## src/rtl/cache_fill_arbiter_pkg.sv

```systemverilog
// Shared types and constants for the cache fill arbiter: state and owner
// encodings, block geometry and memory request payload.
package cache_fill_arbiter_pkg;

  localparam int unsigned ADDR_W          = 16;
  localparam int unsigned DATA_W          = 16;
  localparam int unsigned MEM_LAT         = 4;
  localparam int unsigned WORDS_PER_BLOCK = 8;
  localparam int unsigned IDX_W           = $clog2(WORDS_PER_BLOCK);
  localparam int unsigned BLOCK_OFF_BITS  = 4;

  typedef enum logic [1:0] {
    IDLE = 2'd0,
    FILL = 2'd1,
    DONE = 2'd2
  } state_e;

  typedef enum logic {
    OWN_I = 1'b0,
    OWN_D = 1'b1
  } owner_e;

  typedef struct packed {
    logic              en;
    logic              wr;
    logic [ADDR_W-1:0] addr;
    logic [DATA_W-1:0] wdata;
  } mem_req_t;

  // Clear the byte offset within a block.
  function automatic logic [ADDR_W-1:0] block_base(input logic [ADDR_W-1:0] addr);
    return addr & ~ADDR_W'((1 << BLOCK_OFF_BITS) - 1);
  endfunction

  // Byte address of word idx in a block; base has a zero offset so no carry
  // ever reaches the block-number bits.
  function automatic logic [ADDR_W-1:0] word_addr(input logic [ADDR_W-1:0] base,
                                                  input logic [IDX_W-1:0]  idx);
    return base + ADDR_W'({idx, 1'b0});
  endfunction

endpackage

```

## src/rtl/cache_fill_arbiter_if.sv

```systemverilog
// Cache-side and memory-side signals of the fill arbiter.
// master: the arbiter; slave: the caches and main memory around it.
interface cache_fill_arbiter_if;
  import cache_fill_arbiter_pkg::*;

  logic              imiss_req;
  logic [ADDR_W-1:0] imiss_addr;
  logic              imiss_we;
  logic              imiss_done;

  logic              dmiss_req;
  logic [ADDR_W-1:0] dmiss_addr;
  logic              dmiss_we;
  logic              dmiss_done;

  logic              st_req;
  logic [ADDR_W-1:0] st_addr;
  logic [DATA_W-1:0] st_data;
  logic              st_ack;

  logic [IDX_W-1:0]  fill_idx;
  logic [DATA_W-1:0] fill_data;

  logic              mem_en;
  logic              mem_wr;
  logic [ADDR_W-1:0] mem_addr;
  logic [DATA_W-1:0] mem_wdata;
  logic [DATA_W-1:0] mem_rdata;
  logic              mem_data_valid;

  modport master (
    input  imiss_req, imiss_addr, dmiss_req, dmiss_addr,
    input  st_req, st_addr, st_data,
    input  mem_rdata, mem_data_valid,
    output imiss_we, imiss_done, dmiss_we, dmiss_done, st_ack,
    output fill_idx, fill_data,
    output mem_en, mem_wr, mem_addr, mem_wdata
  );

  modport slave (
    output imiss_req, imiss_addr, dmiss_req, dmiss_addr,
    output st_req, st_addr, st_data,
    output mem_rdata, mem_data_valid,
    input  imiss_we, imiss_done, dmiss_we, dmiss_done, st_ack,
    input  fill_idx, fill_data,
    input  mem_en, mem_wr, mem_addr, mem_wdata
  );

endinterface

```

## src/rtl/cache_fill_arbiter_fill_counter.sv

```systemverilog
// Word counter within a block fill; term flags the last word index.
module cache_fill_arbiter_fill_counter
  import cache_fill_arbiter_pkg::*;
(
  input  logic             clk,
  input  logic             rst,
  input  logic             clr,
  input  logic             inc,
  output logic [IDX_W-1:0] cnt,
  output logic             term
);

  logic [IDX_W-1:0] cnt_q;
  logic [IDX_W-1:0] cnt_d;

  // Clear on a new grant, otherwise step once per word; wraps after the last.
  always_comb begin
    cnt_d = cnt_q;
    if (clr) begin
      cnt_d = '0;
    end else if (inc) begin
      cnt_d = cnt_q + IDX_W'(1);
    end
  end

  // Count register with synchronous active-low reset.
  always_ff @(posedge clk) begin
    if (!rst) begin
      cnt_q <= '0;
    end else begin
      cnt_q <= cnt_d;
    end
  end

  assign cnt  = cnt_q;
  assign term = (cnt_q == IDX_W'(WORDS_PER_BLOCK - 1));

endmodule

```

## src/rtl/cache_fill_arbiter.sv

```systemverilog
// Shares the single main-memory port between I-miss fills, D-miss fills and
// write-through stores. Stores win in IDLE, D wins over I except that
// simultaneous misses alternate against the previous grant. Each grant
// streams one block of reads and forwards the returning words.
module cache_fill_arbiter
  import cache_fill_arbiter_pkg::*;
(
  input  logic                 clk,
  input  logic                 rst,
  cache_fill_arbiter_if.master bus
);

  state_e            state_q;
  state_e            state_d;
  owner_e            owner_q;
  owner_e            owner_d;
  owner_e            last_grant_q;
  owner_e            last_grant_d;
  owner_e            gnt_side;
  logic [ADDR_W-1:0] base_q;
  logic [ADDR_W-1:0] base_d;
  logic              issuing_q;
  logic              issuing_d;

  logic              iss_clr;
  logic              iss_inc;
  logic [IDX_W-1:0]  iss_cnt;
  logic              iss_term;
  logic              rcv_clr;
  logic              rcv_inc;
  logic [IDX_W-1:0]  rcv_cnt;
  logic              rcv_term;

  mem_req_t          mem_req_c;
  logic              st_ack_c;
  logic              imiss_we_c;
  logic              imiss_done_c;
  logic              dmiss_we_c;
  logic              dmiss_done_c;
  logic [IDX_W-1:0]  fill_idx_c;
  logic [DATA_W-1:0] fill_data_c;

  cache_fill_arbiter_fill_counter u_issue_cnt (
    .clk  (clk),
    .rst  (rst),
    .clr  (iss_clr),
    .inc  (iss_inc),
    .cnt  (iss_cnt),
    .term (iss_term)
  );

  cache_fill_arbiter_fill_counter u_rcv_cnt (
    .clk  (clk),
    .rst  (rst),
    .clr  (rcv_clr),
    .inc  (rcv_inc),
    .cnt  (rcv_cnt),
    .term (rcv_term)
  );

  // Next-state and port decode: store/grant choice in IDLE, issue and
  // receive streams overlap in FILL, DONE records the owner for alternation.
  always_comb begin
    state_d      = state_q;
    owner_d      = owner_q;
    last_grant_d = last_grant_q;
    base_d       = base_q;
    issuing_d    = issuing_q;
    gnt_side     = OWN_I;
    iss_clr      = 1'b0;
    iss_inc      = 1'b0;
    rcv_clr      = 1'b0;
    rcv_inc      = 1'b0;
    mem_req_c    = '0;
    st_ack_c     = 1'b0;
    imiss_we_c   = 1'b0;
    imiss_done_c = 1'b0;
    dmiss_we_c   = 1'b0;
    dmiss_done_c = 1'b0;
    fill_idx_c   = '0;
    fill_data_c  = '0;

    case (state_q)
      IDLE: begin
        if (bus.st_req) begin
          mem_req_c.en    = 1'b1;
          mem_req_c.wr    = 1'b1;
          mem_req_c.addr  = bus.st_addr;
          mem_req_c.wdata = bus.st_data;
          st_ack_c        = 1'b1;
        end else if (bus.imiss_req || bus.dmiss_req) begin
          if (bus.imiss_req && bus.dmiss_req) begin
            gnt_side = (last_grant_q == OWN_I) ? OWN_D : OWN_I;
          end else if (bus.dmiss_req) begin
            gnt_side = OWN_D;
          end else begin
            gnt_side = OWN_I;
          end
          owner_d   = gnt_side;
          base_d    = block_base((gnt_side == OWN_D) ? bus.dmiss_addr : bus.imiss_addr);
          issuing_d = 1'b1;
          iss_clr   = 1'b1;
          rcv_clr   = 1'b1;
          state_d   = FILL;
        end
      end

      FILL: begin
        if (issuing_q) begin
          mem_req_c.en   = 1'b1;
          mem_req_c.addr = word_addr(base_q, iss_cnt);
          iss_inc        = 1'b1;
          if (iss_term) begin
            issuing_d = 1'b0;
          end
        end
        if (bus.mem_data_valid) begin
          fill_idx_c  = rcv_cnt;
          fill_data_c = bus.mem_rdata;
          rcv_inc     = 1'b1;
          if (owner_q == OWN_D) begin
            dmiss_we_c   = 1'b1;
            dmiss_done_c = rcv_term;
          end else begin
            imiss_we_c   = 1'b1;
            imiss_done_c = rcv_term;
          end
          if (rcv_term) begin
            state_d = DONE;
          end
        end
      end

      DONE: begin
        last_grant_d = owner_q;
        state_d      = IDLE;
      end

      default: begin
        state_d = IDLE;
      end
    endcase
  end

  // State and grant bookkeeping with synchronous active-low reset.
  always_ff @(posedge clk) begin
    if (!rst) begin
      state_q      <= IDLE;
      owner_q      <= OWN_I;
      last_grant_q <= OWN_I;
      base_q       <= '0;
      issuing_q    <= 1'b0;
    end else begin
      state_q      <= state_d;
      owner_q      <= owner_d;
      last_grant_q <= last_grant_d;
      base_q       <= base_d;
      issuing_q    <= issuing_d;
    end
  end

  assign bus.mem_en     = mem_req_c.en;
  assign bus.mem_wr     = mem_req_c.wr;
  assign bus.mem_addr   = mem_req_c.addr;
  assign bus.mem_wdata  = mem_req_c.wdata;
  assign bus.st_ack     = st_ack_c;
  assign bus.imiss_we   = imiss_we_c;
  assign bus.imiss_done = imiss_done_c;
  assign bus.dmiss_we   = dmiss_we_c;
  assign bus.dmiss_done = dmiss_done_c;
  assign bus.fill_idx   = fill_idx_c;
  assign bus.fill_data  = fill_data_c;

endmodule

```

## src/flat_wrapper.sv

```systemverilog
// flat-port wrapper written by rule: the top's interface ports become plain ports
module cache_fill_arbiter_flat import cache_fill_arbiter_pkg::*;
  (clk, rst, bus_imiss_req, bus_imiss_addr, bus_dmiss_req, bus_dmiss_addr, bus_st_req, bus_st_addr, bus_st_data, bus_mem_rdata, bus_mem_data_valid, bus_imiss_we, bus_imiss_done, bus_dmiss_we, bus_dmiss_done, bus_st_ack, bus_fill_idx, bus_fill_data, bus_mem_en, bus_mem_wr, bus_mem_addr, bus_mem_wdata);
  cache_fill_arbiter_if bus_i ();
  input  logic clk;
  input  logic rst;
  input wire logic [$bits(bus_i.imiss_req)-1:0] bus_imiss_req;
  input wire logic [$bits(bus_i.imiss_addr)-1:0] bus_imiss_addr;
  input wire logic [$bits(bus_i.dmiss_req)-1:0] bus_dmiss_req;
  input wire logic [$bits(bus_i.dmiss_addr)-1:0] bus_dmiss_addr;
  input wire logic [$bits(bus_i.st_req)-1:0] bus_st_req;
  input wire logic [$bits(bus_i.st_addr)-1:0] bus_st_addr;
  input wire logic [$bits(bus_i.st_data)-1:0] bus_st_data;
  input wire logic [$bits(bus_i.mem_rdata)-1:0] bus_mem_rdata;
  input wire logic [$bits(bus_i.mem_data_valid)-1:0] bus_mem_data_valid;
  output wire logic [$bits(bus_i.imiss_we)-1:0] bus_imiss_we;
  output wire logic [$bits(bus_i.imiss_done)-1:0] bus_imiss_done;
  output wire logic [$bits(bus_i.dmiss_we)-1:0] bus_dmiss_we;
  output wire logic [$bits(bus_i.dmiss_done)-1:0] bus_dmiss_done;
  output wire logic [$bits(bus_i.st_ack)-1:0] bus_st_ack;
  output wire logic [$bits(bus_i.fill_idx)-1:0] bus_fill_idx;
  output wire logic [$bits(bus_i.fill_data)-1:0] bus_fill_data;
  output wire logic [$bits(bus_i.mem_en)-1:0] bus_mem_en;
  output wire logic [$bits(bus_i.mem_wr)-1:0] bus_mem_wr;
  output wire logic [$bits(bus_i.mem_addr)-1:0] bus_mem_addr;
  output wire logic [$bits(bus_i.mem_wdata)-1:0] bus_mem_wdata;
  assign bus_i.imiss_req = bus_imiss_req;
  assign bus_i.imiss_addr = bus_imiss_addr;
  assign bus_i.dmiss_req = bus_dmiss_req;
  assign bus_i.dmiss_addr = bus_dmiss_addr;
  assign bus_i.st_req = bus_st_req;
  assign bus_i.st_addr = bus_st_addr;
  assign bus_i.st_data = bus_st_data;
  assign bus_i.mem_rdata = bus_mem_rdata;
  assign bus_i.mem_data_valid = bus_mem_data_valid;
  assign bus_imiss_we = bus_i.imiss_we;
  assign bus_imiss_done = bus_i.imiss_done;
  assign bus_dmiss_we = bus_i.dmiss_we;
  assign bus_dmiss_done = bus_i.dmiss_done;
  assign bus_st_ack = bus_i.st_ack;
  assign bus_fill_idx = bus_i.fill_idx;
  assign bus_fill_data = bus_i.fill_data;
  assign bus_mem_en = bus_i.mem_en;
  assign bus_mem_wr = bus_i.mem_wr;
  assign bus_mem_addr = bus_i.mem_addr;
  assign bus_mem_wdata = bus_i.mem_wdata;
  cache_fill_arbiter u_core (.clk(clk), .rst(rst), .bus(bus_i));
endmodule
```

## config.mk

```make
export PLATFORM = ihp-sg13g2
export DESIGN_NAME = cache_fill_arbiter_flat
export DESIGN_NICKNAME = d
export VERILOG_FILES = /design/src/rtl/cache_fill_arbiter_pkg.sv /design/src/rtl/cache_fill_arbiter_if.sv /design/src/rtl/cache_fill_arbiter_fill_counter.sv /design/src/rtl/cache_fill_arbiter.sv /design/src/flat_wrapper.sv
export SDC_FILE = /design/constraint.sdc
export NUM_CORES = 1
export LEC_CHECK = 0
export ABC_AREA = 1
export BUFFER_PORTS_ARGS = -buffer_cell sg13g2_buf_2
export CAP_MARGIN = 15
export CORE_UTILIZATION = 43
export CTS_CLUSTER_SIZE = 7
export DETAILED_ROUTE_END_ITERATION = 12
export GPL_ROUTABILITY_DRIVEN = 0
export PLACE_DENSITY = 0.94
export SLEW_MARGIN = 25
export SYNTH_ARGS = -nofsm -noshare
export SYNTH_HDL_FRONTEND = slang
export SYNTH_SLANG_ARGS = --single-unit
```

## constraint.sdc

```tcl
create_clock -name clk -period 0.9 [get_ports clk]
set_input_delay 0.045 -clock clk [delete_from_list [all_inputs] [get_ports clk]]
set_output_delay 0.045 -clock clk [all_outputs]
set_load 0.02 [all_outputs]
```

==> results.cfg, run 1 <==
[timing]
drv_fanout = 0
skew_ns = 0.00173
fin_tns_setup_ns = -10.11
fin_crit_sh_pct = 125
min_period_ns = 1.13
max_slew.worst_pin.slew_ns = 0.193
max_freq_ghz = 0.889
hold_violations = 0
relSlewSlack_pct = 92.3
final_max_slew_viol_count = 0
rsz0062_at_grt = true
final.setup.worst_slack_ns = -0.225
setup_viol = 77

[yosys]
yosys.cell_types.count = 21
synth.area.top_cells = dfrbpq_1, nand2_1, nor2b_1, nand3_1, inv_1
ys_seq_area_share_pct = 36.7
synth.avg_cell_area_um2 = 11.7
synth_top_area_share_pct = 36.7
yosys.area.top_type = dfrbpq_1
ys.flop_type = dfrbpq_1
yosysWarnings = 1
synthesis.area_mm2 = 0.00307
ys_seq_elements = 23
synthCells = 263

[job]
cap_violations = 0

[min_path]
hp-class = input port to flip-flop
min_path_cells = 5

[floorplan]
die_x_um = 120
taps = 0
core_mm2 = 0.00667
start_util_pct = 46.1
dieArea_mm2 = 0.0143
io_pins = 144
rows = 21
die_y_um = 120

[power]
vdd_drop_max_v = 0.0137
p_per_area_mw_per_mm2 = 498
power_leakage_nw = 128

[routing]
drc = 0
dr_wl_metal3_um = 4500
vias = 2564
dr.pass1.iters = 4
metal2Wirelength_um = 7250
wire_per_inst_um = 27.5
first_iter_violations = 181
wl_metal4_um = 1180
avgViaCountPerCell = 5.44
postRouteAntennaNets = 0
finalWirelength_um = 12900

[global_routing]
grt_pass1_wl_um = 15500
grt_pass1_vias = 2257
grt.overflow.total = 0
grt_max_degree = 9
grtUsageTotal_pct = 9.77
antenna_found_initial = 0

[placement]
place_hpwl_um = 8000
place_area_mm2 = 0.00458
io_buffers = 135

[finish]
final_cell_area_mm2 = 0.00550
area_growth_pct = 79.1
n_antenna_cell = 0
mostFrequentLayoutCells = buf_2, nand2_1, nand2_2, buf_1, nand3_1
drive_gt1_share_pct = 52.0
final_common_cell = buf_2
final_nets = 558

[clock_tree]
insertion_delay_ns = 0.19
path_clk_slew_ns = 0.05
numCtsBuffers = 5
htree_levels = 2
cts-root-buf = buf_4
numClockSinks = 23
clk_path_buf_depth = 2
cts_tree = done

[status]
outcome = finished, violations left
violations = setup timing

[critical_path]
rr_worst_depth = 9
cp-end-kind = flip-flop
worstSetupPathType = flip-flop to flip-flop
worstPathArrival_ns = 1.18
cp-start-kind = flip-flop
worst_ep_required_time_ns = 0.95
critical_path_peak_fanout = 3
==> critical path, stage by stage, from the launching register on <==
cell,delay (ns)
dfrbpq_2,0.21
buf_1,0.10
inv_2,0.06
nor2_2,0.09
buf_1,0.09
buf_1,0.09
buf_1,0.08
buf_1,0.07
nand2_1,0.08
o21ai_1,0.12
==> worst paths after layout <==
| path | start | to | slack, ns |
|---|---|---|---|
| hold / removal | bus_imiss_addr[4] | u_core.base_q[4] | 0.11 |
| setup / recovery | u_core.state_q[0] | u_core.state_q[0] | -0.23 |
| setup reg to reg | u_core.state_q[0] | u_core.state_q[0] | -0.23 |
| hold reg to reg | u_core.base_q[8] | u_core.base_q[8] | 0.31 |
==> Yosys cell counts, types with 2 or more instances <==
cell and n:
xnor2_1 2, inv_1 26, dfrbpq_1 23, o21ai_1 15, xor2_1 2, nand2_1 89, nand3_1 27, nor2_1 7
nor2b_1 36, buf_1 8, a21oi_1 5, buf_2 5, nor3_1 8, nor2_2 3
==> timing repair <==
item | CTS | global route
setup buffers | 21 | 14
endpoints found under the setup margin | 65 | 80
pin swaps | 5 | 8
resized for setup | 53 | 60
hold buffers | 0 | 0
==> routing by layer <==
layer / part of all wire (%) / GRT usage, % / vias up
Metal5: 0 / 0 / -
Metal1: - / - / 1229
Metal4: 9.1 / 0.866 / 0
Metal2: 56 / 27.7 / 1205
Metal3: 35 / 12.6 / 130
==> cell families (layout without fill, tap and decap cells) <==
| family | count (synthesis) | count (layout) | synth area share (%) |
|---|---|---|---|
| AND/OR/NAND/NOR | 172 | 172 | 45.4 |
| flip-flops | 23 | 23 | 36.7 |
| other | 1 | 23 | 0.236 |
| AO/OA/AOI/OAI | 21 | 21 | 6.32 |
| XOR/XNOR | 4 | 4 | 1.89 |
| buffers and inverters | 42 | 228 | 9.45 |
==> metrics by stage <==
stage	setup WS [ns]	power [mW]	instances	hold WS, ns	util (%)
3_3_place_gp	0.0267	2.05	435	0.250	68.8
3_5_place_dp	-0.0531	2.07	435	0.262	68.8
5_1_grt	-0.288	2.83	471	0.0950	82.5
6_report	-0.225	2.74	471	0.108	82.5
4_1_cts	-0.115	2.57	461	0.0677	75.7
2_1_floorplan	0.0421	1.79	285	0.169	-
==> sequential cells by signal, indices dropped and copies added, names as in the netlist <==
| name | count |
|---|---|
| u_core.base_q | 12 |
| u_core.state_q | 2 |
| u_core.u_rcv_cnt.cnt | 3 |
| u_core.u_issue_cnt.cnt | 3 |
| u_core.last_grant_q | 1 |
| u_core.owner_q | 1 |
| u_core.issuing_q | 1 |
==> report_power, final <==
part           internal [mW]  switching, mW
sequential              1.44         0.0330
combinational          0.417          0.410
clock                  0.208          0.230
total                   2.07          0.673
==> final cells by class <==
class | instances | area (µm²)
Sequential cell | 23 | 1130
Timing Repair Buffer | 195 | 2060
Fill cell | 259 | 1170
Multi-Input combinational cell | 197 | 1910
Tie cell | 23 | 167
Clock inverter | 1 | 5.44
Clock buffer | 5 | 72.6
Inverter | 27 | 163
(Power assumes the default switching activity.)
==> inputs of run 2 (changes only) <==
Settings changed: CORE_UTILIZATION 43 to 39, PLACE_DENSITY 0.94 to 0.91.
Clock period 0.9 ns to 1 ns, I/O delays scaled along.
==> run 2 against run 1 <==
Compared with the run above: the flow still finishes with violations (setup timing); global-route usage fell by 1.8 points; clock skew is 0.0038 ns higher; cell area decreased by 4.1%; utilization down 14 points; largest power group unchanged; setup slack improved by 0.17 ns; sequential share of layout area is 0.85 points higher; die area rose by 7.2%; clock power fell by 11%; flip-flop and latch count stayed put; sequential power fell by 10%; final cell count is 3.6% lower.
==> results.cfg, run 2 (synthesized netlist as in run 1, its figures left out) <==
[status]
outcome = finished, violations left
violations = setup timing

[min_path]
min_path_cells = 3
hp-class = input port to flip-flop
hp-start = rst
min_to = u_core.base_q[11]

[timing]
min_period_ns = 1.05
hold_violations = 0
fin_crit_sh_pct = 105
max_slew.worst_pin.slew_ns = 0.155
final_max_slew_viol_count = 0
skew_ns = 0.00557
max_freq_ghz = 0.950
drv_fanout = 0
relSlewSlack_pct = 93.8
rsz0062_at_grt = true
setup_viol = 30
final.setup.worst_slack_ns = -0.0523

[clock_tree]
htree_levels = 2
insertion_delay_ns = 0.20
numCtsBuffers = 5
postCtsHoldBufs = 0
cts_tree = done
numClockSinks = 23
clk_path_buf_depth = 2
path_clk_slew_ns = 0.04
cts-root-buf = buf_4

[routing]
drc = 0
postRouteAntennaNets = 0
first_iter_violations = 197
dr.pass1.iters = 4
wire_per_inst_um = 22.6
finalWirelength_um = 10300
vias = 2194
avgViaCountPerCell = 4.83

[floorplan]
start_util_pct = 40.0
rows = 23
die_x_um = 124
core_mm2 = 0.00768
io_pins = 144
dieArea_mm2 = 0.0153
taps = 0
die_y_um = 124

[finish]
utilization_pct = 68.7
multiInputGateArea_mm2 = 0.00184
final_nets = 541
final_common_cell = buf_2
n_antenna_cell = 0
largest_reg_flops = 12
fill_cells = 376
final_cell_count_no_fill = 454
area_growth_pct = 71.7
mostFrequentLayoutCells = buf_2, nand2_1, nand3_1, buf_1
seqCellArea_mm2 = 0.00113
final_cell_area_mm2 = 0.00527
regMostFlops = u_core.base_q
drive_gt1_share_pct = 48.2

[critical_path]
rr_worst_depth = 7
worstReg2RegEnd = u_core.u_issue_cnt.cnt[0]
cp-end-kind = output port
worstPathArrival_ns = 1.00
cp-start-kind = flip-flop
r2r_start = u_core.state_q[1]
cp_slowest_cell = dfrbpq_2
critical_path_peak_fanout = 8
crit_buf_inv = 4
worst_ep_required_time_ns = 0.95
critical-path-top-delay-family = buffers and inverters
path_cells = inv_2 -> nand2_2 -> nor2_2 -> inv_4 -> buf_16 -> nor2b_1 -> buf_2
r2r_setup_slack_ns = 0.03
cpPeakStageDelay_ns = 0.20
worstSetupPathType = flip-flop to output port

[job]
cap_violations = 0

[global_routing]
grt_pass1_vias = 2046
grt.overflow.total = 0
grtUsageTotal_pct = 7.92
grt_max_degree = 9
grt_pass1_wl_um = 13700
antenna_found_initial = 0

[placement]
place_hpwl_um = 8030
place_area_mm2 = 0.00451
io_buffers = 135
post-place-cells = 429

[power]
vdd_drop_max_v = 0.00661
p_per_area_mw_per_mm2 = 454
p_total_mw = 2.39
power_leakage_nw = 198
run 2: how the worst max path moves through the flow:
stage	startpoint	end	slack, ns	depth (start not counted)
after global routing	u_core.state_q[1]	bus_fill_data[13]	-0.10	7
final	u_core.state_q[1]	bus_fill_data[13]	-0.05	7
after CTS	u_core.state_q[1]	bus_mem_wdata[9]	-0.01	6
after global placement	u_core.state_q[1]	bus_mem_wdata[14]	0.07	6
after detailed placement	u_core.state_q[1]	bus_mem_wdata[14]	0.03	6
after floorplan	u_core.state_q[1]	u_core.u_rcv_cnt.cnt[0]	0.14	6
run 2: tightest hold or removal path: cells and delay by family:
kind | cells | cell delay, ns
buf+inv | 1 | 0.08
simple gates | 2 | 0.11
run 2: what timing repair did:
| item | CTS | global route |
|---|---|---|
| resized for setup | 16 | 79 |
| endpoints found under the setup margin | 55 | 68 |
| pin swaps | 2 | 7 |
| setup buffers | 6 | 13 |
run 2: layer usage:
metal   vias to the layer above  track usage (%)  part of all wire (%)  wire length, µm
Metal5                        -                0                     0                0
Metal2                      944             22.1                    59             6080
Metal4                        0                0                   3.2              325
Metal3                       61             11.0                    38             3870
Metal1                     1189                -                     -                -
run 2: cell type report:
| type | instances | share of cell area (%) |
|---|---|---|
| Tie cell | 23 | 3.16 |
| Sequential cell | 23 | 21.4 |
| Multi-Input combinational cell | 197 | 34.9 |
| Clock inverter | 1 | 0.103 |
| Timing Repair Buffer | 178 | 36.0 |
| Inverter | 27 | 3.06 |
| Clock buffer | 5 | 1.38 |
run 2: per-stage QoR:
stage / hold slack [ns] / setup TNS (ns) / setup slack (ns)
after global placement: 0.250 / 0 / 0.0664
after detailed placement: 0.263 / 0 / 0.0347
after floorplan: 0.174 / 0 / 0.142
final: 0.0702 / -0.345 / -0.0523
after global routing: 0.0576 / -3.72 / -0.101
after CTS: 0.0625 / -0.0388 / -0.0110
run 2: where the power goes:
group / internal (mW) / switching, mW
combinational: 0.349 / 0.328
sequential: 1.30 / 0.0260
clock: 0.187 / 0.202
==> inputs of run 3 (changes only) <==
Settings changed: ABC_AREA 1 to not set, CORE_UTILIZATION 39 to 38, PLACE_DENSITY 0.91 to 0.9.
==> run 3 against run 2 <==
Compared with the run above: the run still ends with setup timing unresolved; via count decreased by 9.1%; sequential power about the same; critical path depth decreased by 2; setup slack got worse by 0.040 ns; largest power group unchanged; combinational power about the same; worst hold slack got worse by 0.0060 ns; clock power decreased by 3%.
==> results.cfg, run 3 <==
[critical_path]
rr_worst_depth = 7
cpPeakStageDelay_ns = 0.20
r2r_setup_slack_ns = -0.04
cp_slowest_cell = dfrbpq_2
cp-startpoint = u_core.state_q[0]
cp-end-kind = output port
cp-start-kind = flip-flop
worstSetupPathType = flip-flop to output port
path_depth = 5
crit_buf_inv = 2
critical_path_peak_fanout = 5
critical-path-top-delay-family = simple AND/OR/NAND/NOR gates
worstPathArrival_ns = 1.04
r2r_start = u_core.state_q[0]
worst_ep_required_time_ns = 0.95
endpoint = bus_imiss_we
path_cells = nor2b_2 -> and2_2 -> buf_2 -> nor2b_2 -> buf_2
worstReg2RegEnd = u_core.u_issue_cnt.cnt[2]

[floorplan]
die_y_um = 123
dieArea_mm2 = 0.0152
start_util_pct = 38.8
rows = 23
die_x_um = 123
core_mm2 = 0.00764
taps = 0
io_pins = 144

[routing]
first_iter_violations = 108
wire_per_inst_um = 23.7
vias = 1994
dr.pass1.iters = 4
drc = 0
finalWirelength_um = 9590
avgViaCountPerCell = 4.92
postRouteAntennaNets = 0

[timing]
skew_ns = 0.00338
min_period_ns = 1.09
fin_crit_sh_pct = 109
max_freq_ghz = 0.915
rsz0062_at_grt = true
final.setup.worst_slack_ns = -0.0926
hold_violations = 0
final_max_slew_viol_count = 0
setup_viol = 54
relSlewSlack_pct = 90.7
max_slew.worst_pin.slew_ns = 0.232
drv_fanout = 0

[job]
cap_violations = 0

[yosys]
synth.avg_cell_area_um2 = 13.7
yosys.cell_types.count = 27
synth.most_common_cell = inv_1
synth.area.top_cells = dfrbpq_1, and2_1, inv_1, mux2_1, a22oi_1
synthCells = 216
yosysWarnings = 1
ys_seq_area_share_pct = 38.0
ys.flop_type = dfrbpq_1
synth_top_area_share_pct = 38.0
synthesis.area_mm2 = 0.00297
yosys-top-cells-count = inv_1, and2_1, dfrbpq_1, o21ai_1, a22oi_1
yosys.area.top_type = dfrbpq_1
ys_seq_elements = 23

[global_routing]
grt_pass1_wl_um = 13800
grt_pass1_vias = 1955
grtUsagemetal4_pct = 0.0924
grtUsageTotal_pct = 8.15
grt.metal3_usage_pct = 11.2
grt_max_degree = 9
antenna_found_initial = 0
grt.overflow.total = 0
grt-busiest-layer = Metal2
grt_use_metal2_pct = 23.0

[clock_tree]
clk_path_buf_depth = 2
numClockSinks = 23
numCtsBuffers = 5
htree_levels = 2
postCtsHoldBufs = 0
cts-root-buf = buf_4
insertion_delay_ns = 0.19
path_clk_slew_ns = 0.04
cts_tree = done

[finish]
utilization_pct = 70.1
final_nets = 492
final_cell_area_mm2 = 0.00536
seqCellArea_mm2 = 0.00114
multiInputGateArea_mm2 = 0.00144
drive_gt1_share_pct = 46.4
fill_cells = 351
final_common_cell = buf_2
mostFrequentLayoutCells = buf_2, buf_8, inv_1, and2_1, tiehi
regMostFlops = u_core.base_q
area_growth_pct = 80.6
largest_reg_flops = 12
n_antenna_cell = 0

[placement]
place_area_mm2 = 0.00434
io_buffers = 135
place_hpwl_um = 7370

[power]
p_total_mw = 2.38
power_leakage_nw = 202
vdd_drop_max_v = 0.00434
p_per_area_mw_per_mm2 = 444

[min_path]
hp-class = input port to flip-flop

[status]
outcome = finished, violations left
violations = setup timing
-- run 3: changes by cell type in the layout (fill, tap and decap cells not counted), sizes merged, moves of 13 or more --
| cell | previous run | this run |
|---|---|---|
| mux2 | 0 | 13 |
| inv | 28 | 45 |
| a22oi | 0 | 14 |
| nand3 | 27 | 13 |
| nor2b | 37 | 4 |
| and2 | 0 | 41 |
| nand2 | 89 | 3 |
-- run 3: logic make-up after synthesis --
logic type | synth area share, %
flops | 38.0
xor+xnor | 2.94
compound gates | 10.8
buf+inv | 14.7
other cells | 0.245
mux | 7.95
simple gates | 25.3
-- run 3: what timing repair did --
item,CTS,global route
endpoints found under the setup margin,57,59
setup buffers,15,8
resized for setup,48,46
pin swaps,26,22
hold endpoints to repair,0,0
-- run 3: area by class of cell --
class	count	area share, %
sequential	23	21.2
timing repair buffer	177	42.7
inverter	44	4.61
clock buffer	5	1.36
multi-input combinational	132	26.9
clock inverter	1	0.102
tie	23	3.12
-- run 3: worst min path at each step --
stage	startpoint	slack (ns)	cells after the start	to
4_1_cts	rst	0.06	3	u_core.state_q[0]
3_3_place_gp	rst	0.26	3	u_core.base_q[6]
3_5_place_dp	rst	0.26	3	u_core.state_q[0]
5_1_grt	rst	0.05	3	u_core.base_q[8]
6_report	rst	0.06	3	u_core.base_q[8]
2_1_floorplan	bus_st_req	0.18	3	u_core.state_q[0]
-- run 3: power by group --
| group | switching (mW) | internal [mW] | total (mW) |
|---|---|---|---|
| combinational | 0.292 | 0.384 | 0.677 |
| clock | 0.193 | 0.187 | 0.380 |
| sequential | 0.0215 | 1.30 | 1.32 |
-- run 3: worst min-delay path, delay by kind of cell --
kind | cells | cell delay [ns]
buffers and inverters | 1 | 0.08
AND/OR/NAND/NOR | 1 | 0.05
AO/OA/AOI/OAI | 1 | 0.04
-- run 3: metrics by stage --
stage / setup slack [ns] / setup TNS [ns] / cells / hold slack [ns]
finish: -0.0926 / -2.35 / 405 / 0.0643
global route: -0.153 / -6.20 / 405 / 0.0463
CTS: -0.0758 / -1.46 / 401 / 0.0565
detailed placement: -0.0305 / -0.166 / 380 / 0.265
global placement: 0.0170 / 0 / 380 / 0.258
floorplan: 0.0455 / 0 / 238 / 0.178
-- run 3: layer usage --
layer | part of all wire (%) | routed length, µm | vias to the layer above
Metal1 | - | - | 1056
Metal2 | 60 | 5790 | 892
Metal3 | 38 | 3610 | 44
Metal4 | 1.9 | 183 | 2
Metal5 | 0.083 | 8 | -
